This design was run with a modified .lib file in place of the original IHP SG13G2 PDK's. Gate delays, capacitances and power were changed (see the excerpt below), so these are not the results of the original IHP SG13G2. The PDK's .lef, .gds and wire RC files are unchanged.

## config.mk

```make
export PLATFORM = ihp-sg13g2
export DESIGN_NAME = sub_seq_ctl_flat
export DESIGN_NICKNAME = d
export VERILOG_FILES = /design/src/rtl/sub_seq_ctl_if.sv /design/src/rtl/sub_seq_ctl.sv /design/src/flat_wrapper.sv
export SDC_FILE = /design/constraint.sdc
export NUM_CORES = 1
export LEC_CHECK = 0
export BUFFER_PORTS_ARGS = -buffer_cell sg13g2_buf_4
export CAP_MARGIN = 25
export CORE_ASPECT_RATIO = 1.4
export CORE_MARGIN = 20
export CORE_UTILIZATION = 35
export DETAILED_ROUTE_END_ITERATION = 8
export LIB_FILES = /design/modified/sg13g2_stdcell_typ_1p20V_25C.lib
export REMOVE_ABC_BUFFERS = 1
export SLEW_MARGIN = 30
export SYNTH_ARGS = -nofsm -noshare
export SYNTH_HDL_FRONTEND = slang
export SYNTH_HIERARCHICAL = 1
export SYNTH_SLANG_ARGS = --single-unit
```

## constraint.sdc

```tcl
create_clock -name clk -period 1.8 [get_ports clk]
set_input_delay 0.09 -clock clk [delete_from_list [all_inputs] [get_ports clk]]
set_output_delay 0.09 -clock clk [all_outputs]
set_load 0.02 [all_outputs]
```

## src/rtl/sub_seq_ctl_if.sv

```systemverilog
// Start/busy/done handshake and operand/result bundle for sub_seq_ctl.
// The zero flag exists only when SUB_SEQ_ZERO_FLAG_EN is defined.
interface sub_seq_ctl_if #(
    parameter int WIDTH = 32
);
    logic             start;
    logic             op;
    logic [WIDTH-1:0] a;
    logic [WIDTH-1:0] b;
    logic             busy;
    logic             done;
    logic [WIDTH-1:0] f;
    logic             cout;
    logic             overflow;
`ifdef SUB_SEQ_ZERO_FLAG_EN
    logic             zero;

    modport master (
        output start, op, a, b,
        input  busy, done, f, cout, overflow, zero
    );
    modport slave (
        input  start, op, a, b,
        output busy, done, f, cout, overflow, zero
    );
`else
    modport master (
        output start, op, a, b,
        input  busy, done, f, cout, overflow
    );
    modport slave (
        input  start, op, a, b,
        output busy, done, f, cout, overflow
    );
`endif
endinterface

```

## src/rtl/sub_seq_ctl.sv

```systemverilog
// Nibble-serial add/subtract sequencer; one 4-bit fulladder slice per clock, optional zero flag via SUB_SEQ_ZERO_FLAG_EN.
// Latency N+1 cycles (N=WIDTH/4) from accepted start to done; start is ignored, not queued, while busy.
// Operands are latched on accept, so input changes during RUN have no effect.

module fulladder (
    input  logic x,
    input  logic y,
    input  logic cin,
    output logic s,
    output logic co
);
    assign s  = x ^ y ^ cin;
    assign co = (x & y) | (cin & (x ^ y));
endmodule

module sub_seq_ctl #(
    parameter int WIDTH = 32
) (
    input  logic         clk,
    input  logic         reset,
    sub_seq_ctl_if.slave bus
);
    localparam int N  = WIDTH / 4;
    localparam int CW = $clog2(N);
    localparam logic [CW-1:0] LAST = CW'(N - 1);

    typedef enum logic [1:0] {
        IDLE = 2'd0,
        RUN  = 2'd1,
        DONE = 2'd2
    } state_t;

    state_t           state;
    logic [CW-1:0]    cnt;
    logic [WIDTH-1:0] a_q;
    logic [WIDTH-1:0] b_q;
    logic [WIDTH-1:0] f_q;
    logic             carry;
    logic             busy_q;
    logic             done_q;
    logic             cout_q;
    logic             ovf_q;
    logic [3:0]       slice_sum;
    logic [4:0]       c;

    // Operand registers shift right one nibble per slice, so the adder always sees bits [3:0].
    assign c[0] = carry;
    for (genvar i = 0; i < 4; i++) begin : g_fa
        fulladder u_fa (
            .x   (a_q[i]),
            .y   (b_q[i]),
            .cin (c[i]),
            .s   (slice_sum[i]),
            .co  (c[i+1])
        );
    end

    assign bus.busy     = busy_q;
    assign bus.done     = done_q;
    assign bus.f        = f_q;
    assign bus.cout     = cout_q;
    assign bus.overflow = ovf_q;

`ifdef SUB_SEQ_ZERO_FLAG_EN
    logic zero_q;
    assign bus.zero = zero_q;
`endif

    always_ff @(posedge clk) begin
        if (reset) begin
            state  <= IDLE;
            cnt    <= '0;
            a_q    <= '0;
            b_q    <= '0;
            f_q    <= '0;
            carry  <= 1'b0;
            busy_q <= 1'b0;
            done_q <= 1'b0;
            cout_q <= 1'b0;
            ovf_q  <= 1'b0;
`ifdef SUB_SEQ_ZERO_FLAG_EN
            zero_q <= 1'b0;
`endif
        end else begin
            case (state)
                IDLE, DONE: begin
                    done_q <= 1'b0;
                    if (bus.start) begin
                        // Subtract is a + ~b + 1: invert b here and seed the carry with op.
                        a_q    <= bus.a;
                        b_q    <= bus.op ? ~bus.b : bus.b;
                        carry  <= bus.op;
                        cnt    <= '0;
                        busy_q <= 1'b1;
                        state  <= RUN;
                    end else begin
                        busy_q <= 1'b0;
                        state  <= IDLE;
                    end
                end
                RUN: begin
                    f_q[{cnt, 2'b00} +: 4] <= slice_sum;
                    carry <= c[4];
                    a_q   <= a_q >> 4;
                    b_q   <= b_q >> 4;
                    if (cnt == LAST) begin
                        cnt    <= '0;
                        cout_q <= c[4];
                        ovf_q  <= c[3] ^ c[4];
`ifdef SUB_SEQ_ZERO_FLAG_EN
                        // Lower nibbles already hold this operation's result by now.
                        zero_q <= ~|{slice_sum, f_q[WIDTH-5:0]};
`endif
                        busy_q <= 1'b0;
                        done_q <= 1'b1;
                        state  <= DONE;
                    end else begin
                        cnt <= cnt + CW'(1);
                    end
                end
                default: begin
                    busy_q <= 1'b0;
                    done_q <= 1'b0;
                    state  <= IDLE;
                end
            endcase
        end
    end
endmodule

```

## src/flat_wrapper.sv

```systemverilog
// flat-port wrapper written by rule: the top's interface ports become plain ports
module sub_seq_ctl_flat 
#(
    parameter int WIDTH = 32
)
  (clk, reset, bus_start, bus_op, bus_a, bus_b, bus_busy, bus_done, bus_f, bus_cout, bus_overflow);
  sub_seq_ctl_if #(.WIDTH(WIDTH)) bus_i ();
  input  logic clk;
  input  logic reset;
  input wire logic [$bits(bus_i.start)-1:0] bus_start;
  input wire logic [$bits(bus_i.op)-1:0] bus_op;
  input wire logic [$bits(bus_i.a)-1:0] bus_a;
  input wire logic [$bits(bus_i.b)-1:0] bus_b;
  output wire logic [$bits(bus_i.busy)-1:0] bus_busy;
  output wire logic [$bits(bus_i.done)-1:0] bus_done;
  output wire logic [$bits(bus_i.f)-1:0] bus_f;
  output wire logic [$bits(bus_i.cout)-1:0] bus_cout;
  output wire logic [$bits(bus_i.overflow)-1:0] bus_overflow;
  assign bus_i.start = bus_start;
  assign bus_i.op = bus_op;
  assign bus_i.a = bus_a;
  assign bus_i.b = bus_b;
  assign bus_busy = bus_i.busy;
  assign bus_done = bus_i.done;
  assign bus_f = bus_i.f;
  assign bus_cout = bus_i.cout;
  assign bus_overflow = bus_i.overflow;
  sub_seq_ctl #(.WIDTH(WIDTH)) u_core (.clk(clk), .reset(reset), .bus(bus_i));
endmodule
```

## ihp-sg13g2_excerpts/config.mk

```make
# Some lines of ihp-sg13g2/config.mk
# The design's config.mk overrides what is set with ?=.
export DONT_USE_CELLS += \
sg13g2_lgcp_1 \
sg13g2_sighold \
sg13g2_slgcp_1 \
sg13g2_dfrbp_2
export IO_PLACER_V ?= Metal2
export IO_PLACER_H ?= Metal3
export CORE_MARGIN ?= 17.5
export PLACE_DENSITY ?= 0.65
export MIN_ROUTING_LAYER    ?= Metal2
export MAX_ROUTING_LAYER    ?= Metal5
```

## ihp-sg13g2_excerpts/tech.lef

```lef
# Some lines of ihp-sg13g2/lef/sg13g2_tech.lef
LAYER Metal2
  TYPE ROUTING ;
  DIRECTION VERTICAL ;
  PITCH 0.48 ;
  WIDTH 0.20 ;
END Metal2
LAYER Metal3
  TYPE ROUTING ;
  DIRECTION HORIZONTAL ;
  PITCH 0.42 ;
  WIDTH 0.20 ;
END Metal3
LAYER Metal4
  TYPE ROUTING ;
  DIRECTION VERTICAL ;
  PITCH 0.48 ;
  WIDTH 0.20 ;
END Metal4
LAYER Metal5
  TYPE ROUTING ;
  DIRECTION HORIZONTAL ;
  PITCH 0.42 ;
  WIDTH 0.20 ;
END Metal5
# Some lines of ihp-sg13g2/lef/sg13g2_stdcell.lef
SITE CoreSite
  CLASS CORE ;
  SIZE 0.48 BY 3.78 ;
END CoreSite
```

## ihp-sg13g2_excerpts/setRC.tcl

```tcl
# Some lines of ihp-sg13g2/setRC.tcl
# kohm/um and pF/um, for estimates until the routed wires are extracted.
set_layer_rc -layer Metal2 -resistance 2.53519E-03 -capacitance 1.69121E-04
set_layer_rc -layer Metal3 -resistance 1.54329E-03 -capacitance 1.82832E-04
set_layer_rc -layer Metal4 -resistance 6.31424E-04 -capacitance 1.66454E-04
set_layer_rc -layer Metal5 -resistance 6.84051E-04 -capacitance 8.57431E-05
set_wire_rc -signal -resistance 2.07259E-03 -capacitance 1.73072E-04
set_wire_rc -clock -resistance 2.48603E-03 -capacitance 1.44812E-04
```

## ihp-sg13g2_excerpts/modified/cells.lib

```liberty
/* modified .lib: these are not the original PDK's values */
/* Excerpt of the modified library that the flow read. Cells: for some kinds of gate, the type with
   the most total area after synthesis of run 1. It also covers part of the worst setup path after
   synthesis of run 1. Some of that path's arcs have their delay table, with only the index points
   near the path's slews and loads. Where several tables fit an arc's edges, the slowest sets its
   delay; tables that set no delay on this path are left out. Further tables are examples, with
   their first few index points only. Other cells, attributes and tables are omitted. */
/* /design/modified/sg13g2_stdcell_typ_1p20V_25C.lib (modified) */
library (sg13g2_stdcell_typ_1p20V_25C) {
  delay_model : table_lookup;
  capacitive_load_unit (1,pf);
  leakage_power_unit : "1pW";
  time_unit : "1ns";
  voltage_unit : "1V";
  input_threshold_pct_fall : 50;
  input_threshold_pct_rise : 50;
  nom_voltage : 1.2;
  output_threshold_pct_fall : 50;
  output_threshold_pct_rise : 50;
  slew_lower_threshold_pct_fall : 20;
  slew_lower_threshold_pct_rise : 20;
  slew_upper_threshold_pct_fall : 80;
  slew_upper_threshold_pct_rise : 80;
  power_lut_template (POWER_7x7ds1) {
    variable_1 : input_transition_time;
    variable_2 : total_output_net_capacitance;
  }
  lu_table_template (TIMING_DELAY_7x7ds1) {
    variable_1 : input_net_transition;
    variable_2 : total_output_net_capacitance;
  }
  power_lut_template (passive_POWER_7x1ds1) {
    variable_1 : input_transition_time;
  }
  cell (sg13g2_a21oi_1) {
    area : 9.072;
    cell_leakage_power : 127.069;
    pin (Y) {
      direction : "output";
      function : "!((A1*A2)+B1)";
      timing () {
        related_pin : "A2";
        timing_sense : negative_unate;
        timing_type : combinational;
        cell_fall (TIMING_DELAY_7x7ds1) {
          index_1 ("0.0186, 0.0966");
          index_2 ("0.001, 0.0234");
          values ( \
            "0.0424146, 0.134096", \
            "0.0703494, 0.170316" \
          );
        }
      }
      internal_power () {
        related_pin : "B1";
        rise_power (POWER_7x7ds1) {
          index_1 ("0.0186, 0.0966");
          index_2 ("0.001, 0.0234");
          values ( \
            "0.00233707, 0.00280336", \
            "0.00227512, 0.00254401" \
          );
        }
      }
    }
    pin (A1) {
      direction : "input";
      capacitance : 0.00316462;
    }
    pin (A2) {
      direction : "input";
      capacitance : 0.00320196;
    }
    pin (B1) {
      direction : "input";
      capacitance : 0.0030222;
    }
  }
  cell (sg13g2_buf_4) {
    area : 14.5152;
    pin (X) {
      direction : "output";
      function : "A";
      timing () {
        related_pin : "A";
        timing_sense : positive_unate;
        timing_type : combinational;
        cell_rise (TIMING_DELAY_7x7ds1) {
          index_1 ("0.0186, 0.0966");
          index_2 ("0.001, 0.0936");
          values ( \
            "0.0581074, 0.120107", \
            "0.0923008, 0.15527" \
          );
        }
      }
    }
    pin (A) {
      direction : "input";
      capacitance : 0.00385024;
    }
  }
  cell (sg13g2_buf_8) {
    area : 23.5872;
    cell_leakage_power : 1184.5;
    pin (X) {
      direction : "output";
      function : "A";
    }
    pin (A) {
      direction : "input";
      capacitance : 0.00890841;
    }
  }
  cell (sg13g2_dfrbpq_1) {
    area : 48.9888;
    cell_leakage_power : 653.46;
    pin (Q) {
      direction : "output";
      function : "IQ";
      timing () {
        related_pin : "CLK";
        timing_sense : non_unate;
        timing_type : rising_edge;
        cell_rise (TIMING_DELAY_7x7ds1) {
          index_1 ("0.0186, 0.0966, 0.174");
          index_2 ("0.001, 0.0234");
          values ( \
            "0.131302, 0.186107", \
            "0.162862, 0.21815", \
            "0.184424, 0.23961" \
          );
        }
      }
    }
    pin (CLK) {
      direction : "input";
      capacitance : 0.00207726;
      internal_power () {
        rise_power (passive_POWER_7x1ds1) {
          index_1 ("0.0186, 0.0966");
          values ( \
            "0.00916884, 0.00884821" \
          );
        }
      }
    }
    pin (D) {
      direction : "input";
      capacitance : 0.00106471;
    }
    pin (RESET_B) {
      direction : "input";
      capacitance : 0.00381499;
    }
    ff (IQ,IQN) {
      clear : "RESET_B'";
      clocked_on : "CLK";
      next_state : "D";
    }
  }
  cell (sg13g2_inv_1) {
    area : 5.4432;
    cell_leakage_power : 66.7834;
    pin (Y) {
      direction : "output";
      function : "!(A)";
      timing () {
        related_pin : "A";
        timing_sense : negative_unate;
        timing_type : combinational;
        cell_rise (TIMING_DELAY_7x7ds1) {
          index_1 ("0.0186, 0.0966");
          index_2 ("0.001, 0.0234, 0.039");
          values ( \
            "0.0193308, 0.0798031, 0.120449", \
            "0.0374434, 0.119736, 0.162001" \
          );
        }
      }
    }
    pin (A) {
      direction : "input";
      capacitance : 0.0026954;
    }
  }
  cell (sg13g2_mux2_1) {
    area : 18.144;
    cell_leakage_power : 406.459;
    pin (X) {
      direction : "output";
      function : "(!S*A0)+(S*A1)";
      timing () {
        related_pin : "A0";
        timing_sense : positive_unate;
        timing_type : combinational;
        cell_rise (TIMING_DELAY_7x7ds1) {
          index_1 ("0.0186, 0.0966");
          index_2 ("0.001, 0.0234");
          values ( \
            "0.055989, 0.106037", \
            "0.081157, 0.13144" \
          );
        }
      }
    }
    pin (A0) {
      direction : "input";
      capacitance : 0.00208541;
    }
    pin (A1) {
      direction : "input";
      capacitance : 0.00216346;
    }
    pin (S) {
      direction : "input";
      capacitance : 0.00378773;
    }
  }
  cell (sg13g2_nand3_1) {
    area : 9.072;
    cell_leakage_power : 122.059;
    pin (Y) {
      direction : "output";
      function : "!(A*B*C)";
      timing () {
        related_pin : "A";
        timing_sense : negative_unate;
        timing_type : combinational;
        cell_rise (TIMING_DELAY_7x7ds1) {
          index_1 ("0.0186, 0.0966, 0.174");
          index_2 ("0.001, 0.0234, 0.039");
          values ( \
            "0.015115, 0.0527384, 0.0782493", \
            "0.0290836, 0.0780971, 0.104428", \
            "0.0360151, 0.0982486, 0.127614" \
          );
        }
      }
      internal_power () {
        related_pin : "C";
        rise_power (POWER_7x7ds1) {
          index_1 ("0.0186, 0.0966");
          index_2 ("0.001, 0.0234, 0.039");
          values ( \
            "0.00209553, 0.00210615, 0.00207085", \
            "0.00190636, 0.00201109, 0.00200592" \
          );
        }
      }
    }
    pin (A) {
      direction : "input";
      capacitance : 0.00305256;
    }
    pin (B) {
      direction : "input";
      capacitance : 0.00319006;
    }
    pin (C) {
      direction : "input";
      capacitance : 0.00315792;
    }
  }
  cell (sg13g2_nor2b_1) {
    area : 9.072;
    cell_leakage_power : 239.675;
    pin (Y) {
      direction : "output";
      function : "!(A+!B_N)";
      timing () {
        related_pin : "B_N";
        timing_sense : positive_unate;
        timing_type : combinational;
        cell_rise (TIMING_DELAY_7x7ds1) {
          index_1 ("0.0186, 0.0966, 0.174");
          index_2 ("0.001, 0.0234");
          values ( \
            "0.0603881, 0.170687", \
            "0.0885604, 0.199067", \
            "0.106671, 0.21733" \
          );
        }
      }
    }
    pin (A) {
      direction : "input";
      capacitance : 0.00228031;
    }
    pin (B_N) {
      direction : "input";
      capacitance : 0.00176743;
    }
  }
  cell (sg13g2_o21ai_1) {
    area : 9.072;
    cell_leakage_power : 129.173;
    pin (Y) {
      direction : "output";
      function : "!((A1+A2)*B1)";
      timing () {
        related_pin : "A1";
        timing_sense : negative_unate;
        timing_type : combinational;
        cell_rise (TIMING_DELAY_7x7ds1) {
          index_1 ("0.0186, 0.0966");
          index_2 ("0.001, 0.0234");
          values ( \
            "0.0688467, 0.230336", \
            "0.0982087, 0.263713" \
          );
        }
      }
    }
    pin (A1) {
      direction : "input";
      capacitance : 0.00249495;
    }
    pin (A2) {
      direction : "input";
      capacitance : 0.00247204;
    }
    pin (B1) {
      direction : "input";
      capacitance : 0.00237513;
    }
  }
  cell (sg13g2_or2_1) {
    area : 9.072;
    cell_leakage_power : 133.278;
    pin (X) {
      direction : "output";
      function : "(A+B)";
      timing () {
        related_pin : "A";
        timing_sense : positive_unate;
        timing_type : combinational;
        cell_rise (TIMING_DELAY_7x7ds1) {
          index_1 ("0.0186, 0.0966");
          index_2 ("0.001, 0.0234, 0.039");
          values ( \
            "0.0417114, 0.0905323, 0.122673", \
            "0.0692125, 0.118421, 0.1506" \
          );
        }
      }
    }
    pin (A) {
      direction : "input";
      capacitance : 0.00229594;
    }
    pin (B) {
      direction : "input";
      capacitance : 0.00213632;
    }
  }
  cell (sg13g2_tiehi) {
    area : 7.2576;
    cell_leakage_power : 89.4218;
    pin (L_HI) {
      direction : "output";
      function : "1";
    }
  }
  cell (sg13g2_xnor2_1) {
    area : 14.5152;
    pin (Y) {
      direction : "output";
      function : "!(A^B)";
      timing () {
        related_pin : "B";
        timing_sense : positive_unate;
        timing_type : combinational;
        when : "A";
        cell_rise (TIMING_DELAY_7x7ds1) {
          index_1 ("0.0186, 0.0966, 0.174");
          index_2 ("0.001, 0.0234");
          values ( \
            "0.0721562, 0.14299", \
            "0.106351, 0.178782", \
            "0.12898, 0.202358" \
          );
        }
      }
    }
    pin (A) {
      direction : "input";
      capacitance : 0.00460987;
    }
    pin (B) {
      direction : "input";
      capacitance : 0.00417241;
    }
  }
  cell (sg13g2_xor2_1) {
    area : 14.5152;
    cell_leakage_power : 277.226;
    pin (X) {
      direction : "output";
      function : "(A^B)";
    }
    pin (A) {
      direction : "input";
      capacitance : 0.00471112;
    }
    pin (B) {
      direction : "input";
      capacitance : 0.0042112;
    }
  }
}
```

# results with the modified .lib
=== Cells and area after synthesis of run 1, for the excerpt's cell types ===
{| class="wikitable"
|+ Instances and area
! library cell !! count !! area (µm²)
|-
| dfrbpq_1 || 105 || 5143.8
|-
| a21oi_1 || 73 || 662.3
|-
| nand3_1 || 71 || 644.1
|-
| mux2_1 || 34 || 616.9
|-
| xor2_1 || 32 || 464.5
|-
| nor2b_1 || 40 || 362.9
|-
| buf_8 || 13 || 306.6
|-
| buf_4 || 19 || 275.8
|-
| xnor2_1 || 9 || 130.6
|-
| inv_1 || 3 || 16.3
|-
| o21ai_1 || 1 || 9.1
|-
| or2_1 || 1 || 9.1
|-
| tiehi || 1 || 7.3
|-
| types not in the excerpt (16) || 122 || 1275.2
|-
| total || 524 || 9924.5
|}

=== Slew, load and delay along the worst setup path after synthesis of run 1 ===
OpenSTA, ideal clock, no wires.

* Path type: flip-flop to flip-flop
* Launch clock arrival: 0.0000 ns

{| class="wikitable"
|+ Arc by arc
! library cell !! pins !! edge in and out !! input slew (ns) !! fanout !! output load (pF) !! cell delay (ns)
|-
| dfrbpq_1 || CLK to Q || rise to rise || 0.0000 || 4 || 0.0129 || 0.1528
|-
| a21oi_1 || A2 to Y || rise to fall || 0.0527 || 1 || 0.0022 || 0.0598
|-
| nor2_1 || B to Y || fall to rise || 0.0391 || 3 || 0.0098 || 0.0795
|-
| a21oi_1 || A2 to Y || rise to fall || 0.0846 || 1 || 0.0022 || 0.0714
|-
| nor2_1 || B to Y || fall to rise || 0.0398 || 3 || 0.0098 || 0.0797
|-
| a21oi_1 || A2 to Y || rise to fall || 0.0847 || 1 || 0.0022 || 0.0714
|-
| nor2_1 || B to Y || fall to rise || 0.0399 || 4 || 0.0140 || 0.1010
|-
| xnor2_1 || B to Y || rise to rise || 0.1123 || 1 || 0.0042 || 0.1213
|-
| xnor2_1 || B to Y || rise to rise || 0.0841 || 1 || 0.0018 || 0.1034
|-
| nor2b_1 || B_N to Y || rise to rise || 0.0598 || 1 || 0.0040 || 0.0901
|-
| buf_4 || A to X || rise to rise || 0.0449 || 8 || 0.0169 || 0.0804
|-
| mux2_1 || A0 to X || rise to rise || 0.0289 || 1 || 0.0011 || 0.0594
|}

* Data arrival time: 1.0702 ns
* Required time: 1.7033 ns
* Slack: 0.6331 ns

# results with the modified .lib
==> results.toml, run 1 <==
[timing]
tns_ps = 0
relSlewSlack = 0.888
skew_ps = 8.12
setup_viol = 0
fmax_ghz = 0.723
rsz0062_at_grt = "no"
hold_violations = 0
hold_slack_ps = 38.4
drv_fanout = 1
finalCriticalPeriod_ps = 1380
slew_violations = 0
tightest_slew_ps = 282
finalCritPeriodShare = 0.768

[pwr]
power_frac_clock = 0.337
p_leak_nw = 1570
irDropWorstVdd_mv = 7.25
p_per_area_mw_per_mm2 = 386
power.switching_mw = 0.942
p_comb_frac = 0.091
p_sw_frac = 0.193
p_int_mw = 3.95
p_seq_frac = 0.572

[floorplanning]
initial_utilization = 0.355
ioPinCount = 104
core_mm2 = 0.0279
rows = 52
die_w_um = 182
die_h_um = 239
nWellTaps = 0
dieArea_mm2 = 0.0436

[outcome]
violations = "fanout limit"
status = "finished with violations"

[clock_tree]
cts_made_buffers = 17
cts_setup_buffers = 0
cts.sinks = 105
cts_tree = "built"
path_clk_slew_ps = 20
root_buffer = "buf_8"
cts.path.max_buffers = 2
clock_latency_ps = 240
h-tree-depth = 4

[setup_path]
reg2reg_depth = 10
critPathCaptureType = "flip-flop"
setup.worst_path.class = "flip-flop to flip-flop"
timing.rr.start = "u_core/b_q[0]$_SDFFE_PP0P_"
worst_ep_arrival_time_ps = 1530
regToRegEndpoint = "u_core/bus.f[7]$_SDFFE_PP0P_"
start_kind = "flip-flop"
cp-startpoint = "u_core/b_q[0]$_SDFFE_PP0P_"
endpoint = "u_core/bus.f[7]$_SDFFE_PP0P_"
crit_path_max_incr_delay_ps = 220
crit_slowest_cell = "nor2b_1"
required_ps = 1950
path_max_fanout = 8
cp_cell_sequence = "a21oi_1 -> nor2_1 -> a21oi_1 -> nor2_1 -> a21oi_1 -> nor2_1 -> xnor2_1 -> xnor2_1 -> nor2b_1 -> mux2_1"
reg2reg_slack_ps = 420

[placed_design]
place.gp.congestion = 0.531
port_buffers = 103
hpwl_mm = 15.1

[yosys]
syn_avg_cell_area_um2 = 18.9
ys_ff_latch = 105
ys_warn_count = 8
synthCells = 524
synth_area_mm2 = 0.00993
ys_types = 29
yosysSeqAreaShare = 0.518

[routing]
viasPerCell = 5.59
wl_metal3_mm = 8.32
first_pass_iters = 4
ant_nets = 0
drc = 0
wl_metal4_um = 149
post_drt_wl_per_cell_um = 24.9
wl_mm = 19.2
highest_layer = "Metal4"
drtIter0Drc = 197
wl_metal2_mm = 10.7
num_vias = 4307

[run]
maxCapViolCount = 0

[grt]
first_global_vias = 4551
antenna_found_initial = 0
grt_max_degree = 17
overflow = 0
grt_pass1_wl_mm = 29.9
track_usage = 0.0597

[hold_path]
hold_path_startpoint = "bus_start"
min_path_type = "input pin to flip-flop"

[finish]
most-common-layout-cells = "dfrbpq_1 (105), tiehi (105), buf_4 (103)"
fillers = 1705
drive_above_1_share = 0.166
final_nets = 833
diodes = 0
areaGrowthSynthToFinish_pct = 27.7
==> cell type report <==
type                    instances  area (um2)  area share
flip-flops and latches        105        5140       0.406
multi-input cells             360        3910       0.309
repair buffers                173        2040       0.161
inverters                       3        16.3     0.00129
clock buffers                  24         800      0.0631
tie cells                     105         762      0.0601
==> Yosys cell counts <==
master | count | area [um2]
a21o_1 | 2 | 25.4
a21oi_1 | 73 | 662
a221oi_1 | 1 | 14.5
a22oi_1 | 56 | 608
buf_1 | 10 | 72.6
buf_16 | 2 | 90.7
buf_2 | 11 | 99.8
buf_4 | 19 | 276
buf_8 | 13 | 307
dfrbpq_1 | 105 | 5140
inv_1 | 3 | 16.3
mux2_1 | 34 | 617
mux2_2 | 1 | 20.0
nand2_1 | 9 | 65.3
nand2b_1 | 6 | 54.4
nand3_1 | 71 | 644
nand3b_1 | 1 | 12.7
nand4_1 | 2 | 21.8
nor2_1 | 12 | 87.1
nor2_2 | 2 | 21.8
nor2b_1 | 40 | 363
nor2b_2 | 4 | 50.8
nor3_1 | 1 | 9.07
nor4_1 | 2 | 21.8
o21ai_1 | 1 | 9.07
or2_1 | 1 | 9.07
tiehi | 1 | 7.26
xnor2_1 | 9 | 131
xor2_1 | 32 | 464
==> state kept, by name, indices dropped and copies added (netlist names) <==
| register | flops |
|---|---|
| u_core/carry | 1 |
| u_core/bus.done | 1 |
| u_core/bus.busy | 1 |
| u_core/b_q | 32 |
| u_core/a_q | 32 |
| u_core/bus.f | 32 |
| u_core/cnt | 3 |
| u_core/bus.cout | 1 |
| u_core/state | 1 |
| u_core/bus.overflow | 1 |
==> cells by family after synthesis <==
group                     after synthesis  share of synthesized area
other                                   1                   0.000731
muxes                                  35                     0.0642
xor gates and xnor gates               41                     0.0600
AOI/OAI and AO/OA                     133                      0.133
buffers and inverters                  58                     0.0868
and+or+nand+nor                       151                      0.137
DFF                                   105                      0.518
==> worst min-delay path by stage <==
| stage | to | cells past startpoint |
|---|---|---|
| detailed placement | u_core/a_q[29]$_SDFFE_PP0P_ | 3 |
| CTS | u_core/cnt[2]$_SDFFE_PP0P_ | 3 |
| floorplan | u_core/a_q[0]$_SDFFE_PP0P_ | 1 |
| finish | u_core/cnt[2]$_SDFFE_PP0P_ | 3 |
| global placement | u_core/a_q[31]$_SDFFE_PP0P_ | 3 |
| global route | u_core/b_q[25]$_SDFFE_PP0P_ | 3 |
==> critical path, delay by kind of cell, from the launching register on <==
kind / cells / cell delay [ps]
XOR/XNOR: 2 / 240
flip-flops: 1 / 170
multiplexers: 1 / 110
AND/OR/NAND/NOR: 4 / 540
AO/OA/AOI/OAI: 3 / 220
==> power groups by stage <==
| stage | registers [mW] | clock network, mW | logic, mW |
|---|---|---|---|
| finish | 2.80 | 1.65 | 0.443 |
| floorplan | 2.81 | 0 | 0.228 |
| detailed placement | 2.82 | 0 | 0.437 |
| global placement | 2.81 | 0 | 0.431 |
| CTS | 2.80 | 1.70 | 0.443 |
| global route | 2.81 | 1.78 | 0.498 |
==> timing repair <==
action / 4_1_cts / 5_1_grt
hold endpoints to repair: 4 / 0
gates resized for setup: 0 / 0
hold buffers: 4 / 0
==> metrics by stage <==
step | cells | setup slack (ps) | util | power, mW | area [um2]
6_report | 770 | 418 | 0.454 | 4.89 | 12700
5_1_grt | 770 | 293 | 0.454 | 5.08 | 12700
4_1_cts | 770 | 412 | 0.454 | 4.94 | 12700
3_5_place_dp | 742 | 423 | 0.423 | 3.25 | 11800
3_3_place_gp | 742 | 464 | 0.423 | 3.24 | 11800
2_1_floorplan | 573 | 587 | - | 3.04 | 9840
==> per-layer routing <==
layer	vias up	global-route usage
Metal1	2323	-
Metal2	1934	0.153
Metal3	50	0.0923
Metal4	0	0.000409
Metal5	-	0
Note: power is estimated with default switching activity, not from simulation.
==> inputs of run 2 (changes only) <==
==> constraint.sdc (replaced) <==
create_clock -name clk -period 1.37 [get_ports clk]
set_input_delay 0.0685 -clock clk [delete_from_list [all_inputs] [get_ports clk]]
set_output_delay 0.0685 -clock clk [all_outputs]
set_load 0.02 [all_outputs]
# results with the modified .lib
==> run 2 against run 1 <==
  * The run still ends with fanout limit unresolved
  * Sequential share of layout area down 0.35 points
  * First-iteration DRC count up 3.6%
  * Sequential power is 31% higher
  * Global-route usage grew 0.18 points
  * Power increased by 32%
  * Core utilization rose by 0.39 points
  * Largest cell class unchanged
  * Highest routed layer is now Metal5
==> results.toml, run 2 (synthesis gave the netlist of run 1 again) <==
[clock_tree]
root_buffer = "buf_8"
cts_tree = "built"
clock_latency_ps = 240
cts.sinks = 105
cts.path.max_buffers = 2
path_clk_slew_ps = 20
cts_made_buffers = 17
h-tree-depth = 4

[finish]
post_layout_nonfiller_instances = 782
final_util = 0.458
drive_above_1_share = 0.169
most-common-layout-cells = "dfrbpq_1 (105), tiehi (105), buf_4 (103)"
final_nets = 845
areaGrowthSynthToFinish_pct = 28.8
diodes = 0

[grt]
busiest_layer = "Metal2"
metal3_usage = 0.0932
grt_use_metal2 = 0.161
grt_max_degree = 17
overflow = 0
grt_use_metal4 = 0
track_usage = 0.0615
grt_pass1_wl_mm = 30.9
antenna_found_initial = 0
first_global_vias = 4575

[routing]
wl_metal3_mm = 8.53
drc = 0
drtIter0Drc = 204
wl_metal2_mm = 10.8
wl_metal4_um = 432
num_vias = 4392
viasPerCell = 5.62
ant_nets = 0
post_drt_wl_per_cell_um = 25.2
wl_mm = 19.7
first_pass_iters = 5

[hold_path]
min_path_type = "input pin to flip-flop"
hold_path_startpoint = "bus_a[9]"

[timing]
skew_ps = 5.86
finalCriticalPeriod_ps = 1240
worst_slack_ps = 126
relSlewSlack = 0.874
hold_slack_ps = 33.1
fmax_ghz = 0.804
rsz0062_at_grt = "no"
hold_violations = 0
finalCritPeriodShare = 0.908
tns_ps = 0
slew_violations = 0
tightest_slew_ps = 316
setup_viol = 0
drv_fanout = 1

[setup_path]
worst_ep_arrival_time_ps = 1390
cp-startpoint = "u_core/b_q[0]$_SDFFE_PP0P_"
setup.worst_path.class = "flip-flop to flip-flop"
crit_slowest_cell = "dfrbpq_1"
crit_path_max_incr_delay_ps = 180
required_ps = 1510
cp_cell_sequence = "a21oi_1 -> nor2_2 -> a21oi_1 -> nor2_1 -> a21oi_1 -> nor2_1 -> buf_1 -> a21oi_1 -> nor2_2 -> xnor2_1 -> nor4_1 -> a21o_1"
timing.rr.start = "u_core/b_q[0]$_SDFFE_PP0P_"
critPathCaptureType = "flip-flop"
start_kind = "flip-flop"
cpMostUsedCell = "a21oi_1"
path_max_fanout = 4

[floorplanning]
ioPinCount = 104
rows = 52
nWellTaps = 0
die_w_um = 182
initial_utilization = 0.355
die_h_um = 239
dieArea_mm2 = 0.0436
core_mm2 = 0.0279

[run]
maxCapViolCount = 0

[placed_design]
port_buffers = 103
dp_cells = 753
hpwl_mm = 15.6
place.gp.congestion = 0.531
preCtsSetupSlack_ps = 40.6

[pwr]
p_seq_frac = 0.572
p_int_mw = 5.19
power.switching_mw = 1.24
power_frac_clock = 0.335
p_comb_frac = 0.094
p_per_area_mw_per_mm2 = 503
irDropWorstVdd_mv = 29.5
p_sw_frac = 0.193
p_leak_nw = 1570

[outcome]
status = "finished with violations"
violations = "fanout limit"
## run 2: cell types whose count changed in the layout (fill, tap and decap cells not counted), sizes merged
cell / change
buf: +11
dlygate4sd3: +1
## run 2: worst max-delay path: cells and delay by family, from the launching register on
family / cells / cell delay [ps]
simple gates: 5 / 400
compound gates: 5 / 390
buf+inv: 1 / 90
flops: 1 / 180
xor+xnor: 1 / 80
## run 2: stage by stage
step                      power (mW)  instance area, um2
after global placement          4.27               11900
after global routing            6.69               12800
final                           6.43               12800
after floorplan                 3.99                9840
after CTS                       6.49               12800
after detailed placement        4.29               11900
## run 2: layout make-up
type / count / area [um2]
Timing Repair Buffer: 185 / 2140
Clock buffer: 24 / 800
Tie cell: 105 / 762
Inverter: 3 / 16.3
Multi-Input combinational cell: 360 / 3920
Sequential cell: 105 / 5140
Fill cell: 1663 / 15100
## run 2: layer usage
metal,share of wire,up-vias
Metal5,0.00071,-
Metal4,0.022,3
Metal3,0.43,77
Metal2,0.55,1941
Metal1,-,2371
## run 2: timing repair
item,CTS,global route
hold endpoints to repair,4,1
setup buffers,0,0
hold buffers,4,1
setup endpoints to repair,0,9
gates resized for setup,0,3
## run 2: worst paths after layout
path	end	slack (ps)	cells after the start
setup / recovery	u_core/bus.overflow$_SDFFE_PP0P_	130	12
hold / removal	u_core/a_q[9]$_SDFFE_PP0P_	30	3
setup reg to reg	u_core/bus.overflow$_SDFFE_PP0P_	130	12
hold reg to reg	u_core/a_q[8]$_SDFFE_PP0P_	240	2
## run 2: power groups by stage
stage | clock (mW) | combinational, mW | sequential (mW)
finish | 2.15 | 0.603 | 3.68
global route | 2.33 | 0.678 | 3.69
CTS | 2.22 | 0.598 | 3.68
detailed placement | 0 | 0.589 | 3.70
global placement | 0 | 0.575 | 3.69
floorplan | 0 | 0.300 | 3.69
==> inputs of run 3 (changes only) <==
--- a/config.mk
+++ b/config.mk
@@ -9,9 +9,10 @@
 export CAP_MARGIN = 25
 export CORE_ASPECT_RATIO = 1.4
 export CORE_MARGIN = 20
-export CORE_UTILIZATION = 35
+export CORE_UTILIZATION = 56
 export DETAILED_ROUTE_END_ITERATION = 8
 export LIB_FILES = /design/modified/sg13g2_stdcell_typ_1p20V_25C.lib
+export PLACE_DENSITY = 0.81
 export REMOVE_ABC_BUFFERS = 1
 export SLEW_MARGIN = 30
 export SYNTH_ARGS = -nofsm -noshare
# results with the modified .lib
==> run 3 against run 2 <==
  * Clock power about the same
  * Clock skew rose by 3.5 ps
  * Register-to-register slack better by 50 ps
  * The run still ends with fanout limit unresolved
  * Critical path depth is 2 lower
  * Critical endpoint is now u_core/bus.f[11]$_SDFFE_PP0P_
==> results.toml, run 3 (synthesis gave the netlist of run 1 again) <==
[clock_tree]
clock_latency_ps = 240
cts_made_buffers = 17
cts.path.max_buffers = 2
path_clk_slew_ps = 20
cts.sinks = 105
root_buffer = "buf_8"
h-tree-depth = 4
cts_tree = "built"

[routing]
wl_metal2_mm = 10.4
wl_metal4_um = 509
ant_nets = 0
num_vias = 4408
drtIter0Drc = 187
first_pass_iters = 4
post_drt_wl_per_cell_um = 24.2
wl_mm = 18.7
wl_metal3_mm = 7.82
drc = 0
viasPerCell = 5.70

[finish]
drive_above_1_share = 0.173
diodes = 0
final_nets = 836
areaGrowthSynthToFinish_pct = 28.1
final_util = 0.749
final_cell_area_mm2 = 0.0127
most-common-layout-cells = "dfrbpq_1 (105), tiehi (105), buf_4 (103)"
fillers = 711

[outcome]
status = "finished with violations"
violations = "fanout limit"

[run]
maxCapViolCount = 0

[setup_path]
endpoint = "u_core/bus.f[11]$_SDFFE_PP0P_"
reg2reg_depth = 10
regToRegEndpoint = "u_core/bus.f[11]$_SDFFE_PP0P_"
setup.worst_path.class = "flip-flop to flip-flop"
reg2reg_slack_ps = 170
worst_ep_arrival_time_ps = 1340
timing.rr.start = "u_core/carry$_SDFFE_PP0P_"
critPathCaptureType = "flip-flop"
cp-startpoint = "u_core/carry$_SDFFE_PP0P_"
path_max_fanout = 8
required_ps = 1510
start_kind = "flip-flop"

[placed_design]
place.gp.congestion = 0.538
hpwl_mm = 14.6
port_buffers = 103
placed_area_mm2 = 0.0118

[timing]
finalCriticalPeriod_ps = 1200
rsz0062_at_grt = "no"
relSlewSlack = 0.883
skew_ps = 9.34
tightest_slew_ps = 292
hold_violations = 0
fmax_ghz = 0.835
finalCritPeriodShare = 0.874
setup_viol = 0
slew_violations = 0
tns_ps = 0
drv_fanout = 1
hold_slack_ps = 22.2

[grt]
first_global_vias = 4623
metal3_usage = 0.127
antenna_found_initial = 0
busiest_layer = "Metal2"
overflow = 0
track_usage = 0.0864
grt_use_metal4 = 0.00531
grt_max_degree = 17
grt_pass1_wl_mm = 30.0
grt_use_metal2 = 0.227

[floorplanning]
rows = 40
dieArea_mm2 = 0.0301
die_w_um = 153
nWellTaps = 0
core_mm2 = 0.0170
die_h_um = 198
initial_utilization = 0.585
ioPinCount = 104

[hold_path]
min_path_type = "input pin to flip-flop"
holdPathStages = 3

[pwr]
p_per_area_mw_per_mm2 = 504
irDropWorstVdd_mv = 6.06
p_leak_nw = 553
[run 3: changes by cell type in the layout (fill, tap and decap cells not counted), sizes merged]
cell / previous run / this run
buf: 204 / 196
dlygate4sd3: 5 / 4
[run 3: worst min path at each step]
stage | from | end
finish | bus_start | u_core/b_q[25]$_SDFFE_PP0P_
global route | bus_start | u_core/cnt[2]$_SDFFE_PP0P_
global placement | bus_a[30] | u_core/a_q[30]$_SDFFE_PP0P_
detailed placement | bus_a[28] | u_core/a_q[28]$_SDFFE_PP0P_
floorplan | reset | u_core/a_q[0]$_SDFFE_PP0P_
CTS | bus_start | u_core/cnt[2]$_SDFFE_PP0P_
[run 3: cell type report]
type,count,area [um2],area share
Inverter,3,16.3,0.00128
Timing Repair Buffer,176,2060,0.162
Sequential cell,105,5140,0.404
Clock buffer,24,800,0.0629
Multi-Input combinational cell,360,3930,0.309
Tie cell,105,762,0.0599
[run 3: power by group]
group / switching [mW] / total, mW / internal, mW
logic: 0.349 / 0.595 / 0.246
registers: 0.0648 / 3.68 / 3.61
clock network: 0.803 / 2.13 / 1.33
[run 3: stage by stage]
stage | setup slack (ps) | std cells | power (mW)
after CTS | 30.4 | 773 | 6.43
after detailed placement | -21.2 | 745 | 4.28
after global routing | 33.4 | 773 | 6.62
final | 173 | 773 | 6.41
after floorplan | 157 | 573 | 3.99
after global placement | 59.2 | 745 | 4.25
[run 3: worst max-delay path, stage by stage (launching register included)]
cell	delay (ps)
dfrbpq_1	180
a21oi_1	80
nor2_2	70
a21oi_1	80
nor2_2	70
a21oi_1	80
nor2_2	80
xnor2_1	110
xnor2_1	110
nor2b_2	150
mux2_1	90
[run 3: layer usage]
metal	up-vias	part of all wire
Metal1	2336	-
Metal2	1979	0.56
Metal3	93	0.42
Metal4	0	0.027
Metal5	-	0
[run 3: timing repair]
action                     CTS  global route
hold endpoints to repair     4             0
setup endpoints to repair    8            14
resized for setup            1             4
cloned                       0             0
setup buffers                0             0
hold buffers                 4             0
